$ cat config.mk
export PLATFORM = asap7
export DESIGN_NAME = fifo_burst_drain
export DESIGN_NICKNAME = d
export VERILOG_FILES = /design/src/rtl/fifo_burst_pkg.sv /design/src/rtl/fifo_burst_drain_sat_counter.sv /design/src/rtl/fifo_burst_drain.sv
export SDC_FILE = /design/constraint.sdc
export NUM_CORES = 1
export LEC_CHECK = 0
export BUFFER_PORTS_ARGS = -buffer_cell BUFx2_ASAP7_75t_R
export CORE_MARGIN = 2.5
export CORE_UTILIZATION = 56
export CORNER = TC
export CTS_BUF_LIST = BUFx8_ASAP7_75t_R
export DETAILED_ROUTE_END_ITERATION = 10
export GPL_TIMING_DRIVEN = 0
export HOLD_SLACK_MARGIN = 10.0
export PLACE_DENSITY = 0.83
export SLEW_MARGIN = 20
export SYNTH_ARGS = -nofsm -noshare
export SYNTH_HDL_FRONTEND = slang
export SYNTH_SLANG_ARGS = --single-unit
$ cat constraint.sdc
# times in ps, capacitances in fF
create_clock -name clk -period 410 [get_ports clk]
set_clock_uncertainty 20 [all_clocks]
set_input_delay 82 -clock clk [delete_from_list [all_inputs] [get_ports clk]]
set_output_delay 82 -clock clk [all_outputs]
set_load 10 [all_outputs]
$ cat src/rtl/fifo_burst_pkg.sv
// Shared types and header packing for the framed FIFO burst drainer.
package fifo_burst_pkg;

  typedef enum logic [1:0] {
    IDLE   = 2'd0,
    HEADER = 2'd1,
    DATA   = 2'd2
  } burst_state_t;

  localparam int HDR_LEN_BITS  = 16;
  // Widest data path the header helper can pack; the top zero-pads seq up to it.
  localparam int HDR_MAX_WIDTH = 256;

  function automatic logic [HDR_MAX_WIDTH-1:0] make_hdr(
    input logic [HDR_MAX_WIDTH-HDR_LEN_BITS-1:0] seq,
    input logic [HDR_LEN_BITS-1:0]               len
  );
    return {seq, len};
  endfunction

endpackage

$ cat src/rtl/fifo_burst_drain_sat_counter.sv
// Saturating up-counter with synchronous clear; clear takes priority over increment.
module sat_counter #(
  parameter int MAX = 1024,
  parameter int W   = $clog2(MAX + 1)
) (
  input  logic         clk,
  input  logic         srst_n,
  input  logic         clear,
  input  logic         inc,
  output logic [W-1:0] count,
  output logic         at_max
);

  localparam logic [W-1:0] MAX_C = W'(MAX);

  always_ff @(posedge clk) begin
    if (!srst_n || clear) begin
      count <= '0;
    end else if (inc && !at_max) begin
      count <= count + W'(1);
    end
  end

  assign at_max = (count == MAX_C);

endmodule

$ cat src/rtl/fifo_burst_drain.sv
// Drains a FWFT fifo in framed bursts (header + up to BURST data words) onto a valid/ready stream.
// state  | meaning
// IDLE   | waiting for BURST words buffered or the partial-flush timer to expire
// HEADER | presenting {seq, len} header beat
// DATA   | forwarding fifo head words until remain reaches zero
module fifo_burst_drain
  import fifo_burst_pkg::*;
#(
  parameter int WIDTH   = 32,
  parameter int DEPTH   = 512,
  parameter int BURST   = 16,
  parameter int TIMEOUT = 1024
) (
  input  logic                     clk,
  input  logic                     srst_n,
  input  logic [WIDTH-1:0]         fifo_dout,
  input  logic                     fifo_empty,
  input  logic [$clog2(DEPTH)-1:0] fifo_data_count,
  output logic                     fifo_rd_en,
  output logic [WIDTH-1:0]         m_data,
  output logic                     m_valid,
  input  logic                     m_ready,
  output logic                     m_last,
  output logic                     m_hdr,
  output logic                     underrun
);

  localparam int CW    = $clog2(DEPTH);
  localparam int TW    = $clog2(TIMEOUT + 1);
  localparam int SEQ_W = WIDTH - HDR_LEN_BITS;
  localparam int PAD   = HDR_MAX_WIDTH - WIDTH;

  localparam logic [CW-1:0]           BURST_C   = CW'(BURST);
  localparam logic [HDR_LEN_BITS-1:0] BURST_LEN = HDR_LEN_BITS'(BURST);
  localparam logic [TW-1:0]           TIMER_MAX = TW'(TIMEOUT);

  burst_state_t            state_q;
  logic [SEQ_W-1:0]        seq_q;
  logic [HDR_LEN_BITS-1:0] len_q;
  logic [HDR_LEN_BITS-1:0] remain_q;
  logic                    underrun_q;

  logic          has_data;
  logic          full_ready;
  logic          timeout_hit;
  logic          start_full;
  logic          start_part;
  logic          timer_clear;
  logic          timer_inc;
  logic          timer_at_max;
  logic [TW-1:0] timer_count;

  logic [PAD-1:0]   hdr_pad_unused;
  logic [WIDTH-1:0] hdr_word;

  assign has_data    = (fifo_data_count != '0);
  assign full_ready  = (fifo_data_count >= BURST_C);
  assign timeout_hit = (timer_count == TIMER_MAX);
  // A full burst wins when the timer expires on the same cycle the count reaches BURST.
  assign start_full  = (state_q == IDLE) && full_ready;
  assign start_part  = (state_q == IDLE) && has_data && !full_ready && timeout_hit;

  assign timer_clear = (state_q != IDLE) || !has_data || start_full || start_part;
  assign timer_inc   = (state_q == IDLE) && has_data && !full_ready && !timer_at_max;

  sat_counter #(
    .MAX (TIMEOUT),
    .W   (TW)
  ) u_idle_timer (
    .clk    (clk),
    .srst_n (srst_n),
    .clear  (timer_clear),
    .inc    (timer_inc),
    .count  (timer_count),
    .at_max (timer_at_max)
  );

  assign {hdr_pad_unused, hdr_word} = make_hdr({{PAD{1'b0}}, seq_q}, len_q);

  always_comb begin
    m_valid    = 1'b0;
    m_hdr      = 1'b0;
    m_last     = 1'b0;
    m_data     = '0;
    fifo_rd_en = 1'b0;
    case (state_q)
      HEADER: begin
        m_valid = 1'b1;
        m_hdr   = 1'b1;
        m_data  = hdr_word;
      end
      DATA: begin
        m_valid    = !fifo_empty;
        m_data     = fifo_dout;
        m_last     = (remain_q == HDR_LEN_BITS'(1));
        fifo_rd_en = !fifo_empty && m_ready;
      end
      default: ;
    endcase
  end

  always_ff @(posedge clk) begin
    if (!srst_n) begin
      state_q    <= IDLE;
      seq_q      <= '0;
      len_q      <= '0;
      remain_q   <= '0;
      underrun_q <= 1'b0;
    end else begin
      case (state_q)
        IDLE: begin
          if (start_full) begin
            len_q   <= BURST_LEN;
            state_q <= HEADER;
          end else if (start_part) begin
            len_q   <= HDR_LEN_BITS'(fifo_data_count);
            state_q <= HEADER;
          end
        end
        HEADER: begin
          if (m_ready) begin
            seq_q    <= seq_q + SEQ_W'(1);
            remain_q <= len_q;
            state_q  <= DATA;
          end
        end
        DATA: begin
          // This block is the only reader, so an empty fifo here is a protocol error.
          if (fifo_empty) underrun_q <= 1'b1;
          if (m_valid && m_ready) begin
            remain_q <= remain_q - HDR_LEN_BITS'(1);
            if (remain_q == HDR_LEN_BITS'(1)) state_q <= IDLE;
          end
        end
        default: state_q <= IDLE;
      endcase
    end
  end

  assign underrun = underrun_q;

endmodule
==> results.cfg <==
[logic_synthesis]
synth_ff_type = DFFHQNx1
synth-xor-area-share = 0.0427
yosysWarnings = 1
syn-cell-area_um2 = 45.4
netlist-cell-type-count = 28
syn_avg_cell_area_um2 = 0.124
synth_nets = 410
synth_simple_gate_area_frac = 0.281
syn_inst = 365
ys_seq_area_frac = 0.353
synth_compound_gate_area_share = 0.248
ys_ff_latch = 55
synth_comb_area_leader = simple AND/OR/NAND/NOR gates
synthArstFlopShare = 0
synth_adder_area_share = 0

[global_routing]
grt_pass1_vias = 3411
grt_max_degree = 19
track_usage = 0.0649
grt_first_pass_wirelength_mm = 1.67
gr-total-overflow = 0

[place]
io_buffers = 81
postPlaceCellArea_um2 = 53.2
place_congestion = 0.535
dp_hpwl_um = 859

[clock_tree]
clk_latency_ps = 52
numCtsBuffers = 5
cts_max_path_buffers = 2
cts.sinks = 55
cts_root_buf = BUFx8
cts_hold_buf = 0
cts_tree = done
clk_pin_slew_worst_paths_ps = 22
htree_levels = 2

[timing]
max-slew-margin-rel = 0.800
period_share = 0.980
setup_tns_ps = 0
setup_viol = 0
finalMaxSlewViolations = 0
timing.hold.ws_ps = 40.3
period_needed_ps = 402
rsz0062_at_grt = false
clock.fmax_ghz = 2.49
tightestPinTransition_ps = 64.1
hold_viol_final = 0

[die]
ioPinCount = 82
dieWidth_um = 14.0
core_area_um2 = 77.4
die-area_um2 = 196
die_y_um = 14.0
fp-row-count = 32
initial_core_util = 0.586

[power_and_ir_drop]
clockPowerShare = 0.284
pwr-share-seq = 0.460
power.density_nw_per_um2 = 6660
p_sw_frac = 0.320
p_sw_uw = 118
finalPower_uw = 367
leakage_uw = 0.0548
p_int_uw = 250
combPwrFrac = 0.256
ir_worst_vdd_mv = 2.58

[setup_path]
slowest_delay_ps = 56
critPathMaxFanout = 7
worst_setup_path_end_kind = output port
crit_path_frequent_cell = BUFx6f
critPathLaunchType = flip-flop
cpMaxStageDelayCell = DFFHQNx1
cp_cell_sequence = BUFx6f > AND5x2 > AND2x4 > AND4x1 > AND5x1 > BUFx6f
crit_required_ps = 308
worstSetupPathType = reg -> out
r2r_setup_slack_ps = 90
critPathArrivalTime_ps = 300

[route]
first_pass_iters = 4
drc = 0
antenna_left = 0
drt_iter0_drc = 72
wl_per_cell_um = 2.05
drt-vias-per-instance = 6.94
m3WireLength_um = 474
via_count = 3621
routed.top_layer = M5
wl_m4_um = 147
wl_m2_um = 405
wirelength_mm = 1.07

[layout]
postLayoutCellArea_um2 = 55.2
synthToLayoutAreaGrowth_pct = 21.5
antenna_cells = 0
layout-drive-gt1-share = 0.434
fin_nets = 502

[hold_path]
hp-class = reg -> reg

[flow_run]
drv_cap = 0

[outcome]
status = finished clean
==> kinds of logic after synthesis <==
kind of cell	count (synthesis)
xor+xnor	12
compound gates	97
flops	55
simple gates	138
buf+inv	63
==> what timing repair did <==
item                                    4_1_cts  5_1_grt
endpoints found under the setup margin       24       20
pin swaps                                     0        1
setup buffers                                 3        2
resized for setup                             7        3
cloned                                        0        0
==> area by class of cell <==
| cell class | instances | area, um2 |
|---|---|---|
| Tap cell | 64 | 1.87 |
| Fill cell | 427 | 22.3 |
| Timing Repair Buffer | 86 | 6.42 |
| Sequential cell | 55 | 16.0 |
| Clock inverter | 3 | 0.292 |
| Inverter | 45 | 2.00 |
| Clock buffer | 5 | 0.875 |
| Multi-Input combinational cell | 247 | 26.2 |
| Buffer | 17 | 1.46 |
==> synth_stat cells (4+ instances only) <==
cell / instances / area (um2)
AND2x2: 26 / 2.27
AND3x1: 37 / 3.24
AND4x1: 10 / 1.02
AND5x1: 7 / 0.816
AO21x1: 17 / 1.49
AO22x1: 22 / 2.89
AOI21x1: 7 / 0.816
BUFx2: 16 / 1.17
DFFHQNx1: 55 / 16.0
INVx1: 45 / 1.97
NAND2x1: 21 / 1.84
NOR2x1: 6 / 0.525
OA211x2: 14 / 1.63
OA21x2: 26 / 2.65
OAI21x1: 5 / 0.583
OR2x2: 4 / 0.350
OR3x1: 12 / 1.05
OR4x1: 7 / 0.714
OR5x1: 8 / 0.933
XNOR2x2: 9 / 1.44
==> path summary, 6_finish.rpt <==
path                     from         end  cells after the start
hold reg to reg      len_q[5]    len_q[5]                      2
setup reg to reg   state_q[0]  state_q[0]                      7
setup / recovery  remain_q[8]      m_last                      6
hold / removal       len_q[5]    len_q[5]                      2
==> worst max-delay path: cells and delay by family (launching register included) <==
family	cells	cell delay, ps
and+or+nand+nor	4	142
DFF	1	56
buffers and inverters	2	49
==> flip-flops by register name, summed over array words and instances, names as in the netlist <==
register	count
u_idle_timer.count	11
state_q	2
seq_q	16
underrun	1
remain_q	16
len_q	9
==> metrics by stage <==
stage               setup WS, ps  instances  utilization
floorplan                   18.8        365            -
global placement           -3.14        510        0.687
detailed placement         -3.71        510        0.687
CTS                        0.193        520        0.708
global route               0.369        522        0.713
finish                      8.05        522        0.713
==> cell usage in the layout, fill, tap and decap left out, drive strengths merged, types with 12 or more instances in the layout <==
cell type    n
AO22        22
NAND2       21
AO21        17
OA21        26
DFFHQN      55
OR3         12
AND3        37
BUF        108
OA211       14
INV         48
AND2        26
==> power by group through the flow <==
stage	clock, uW	sequential [uW]	combinational [uW]
6_report	104	169	94.1
5_1_grt	109	169	97.7
4_1_cts	105	169	92.1
3_5_place_dp	0	176	88.6
3_3_place_gp	0	176	87.8
2_1_floorplan	0	175	68.7
==> layer usage <==
metal  GRT usage  vias up
M5        0.0224        0
M2         0.138     1877
M6             0        0
M3         0.119      224
M1             -     1482
M4        0.0393       38
M7             0        -
Power figures use the tool's default switching activity.
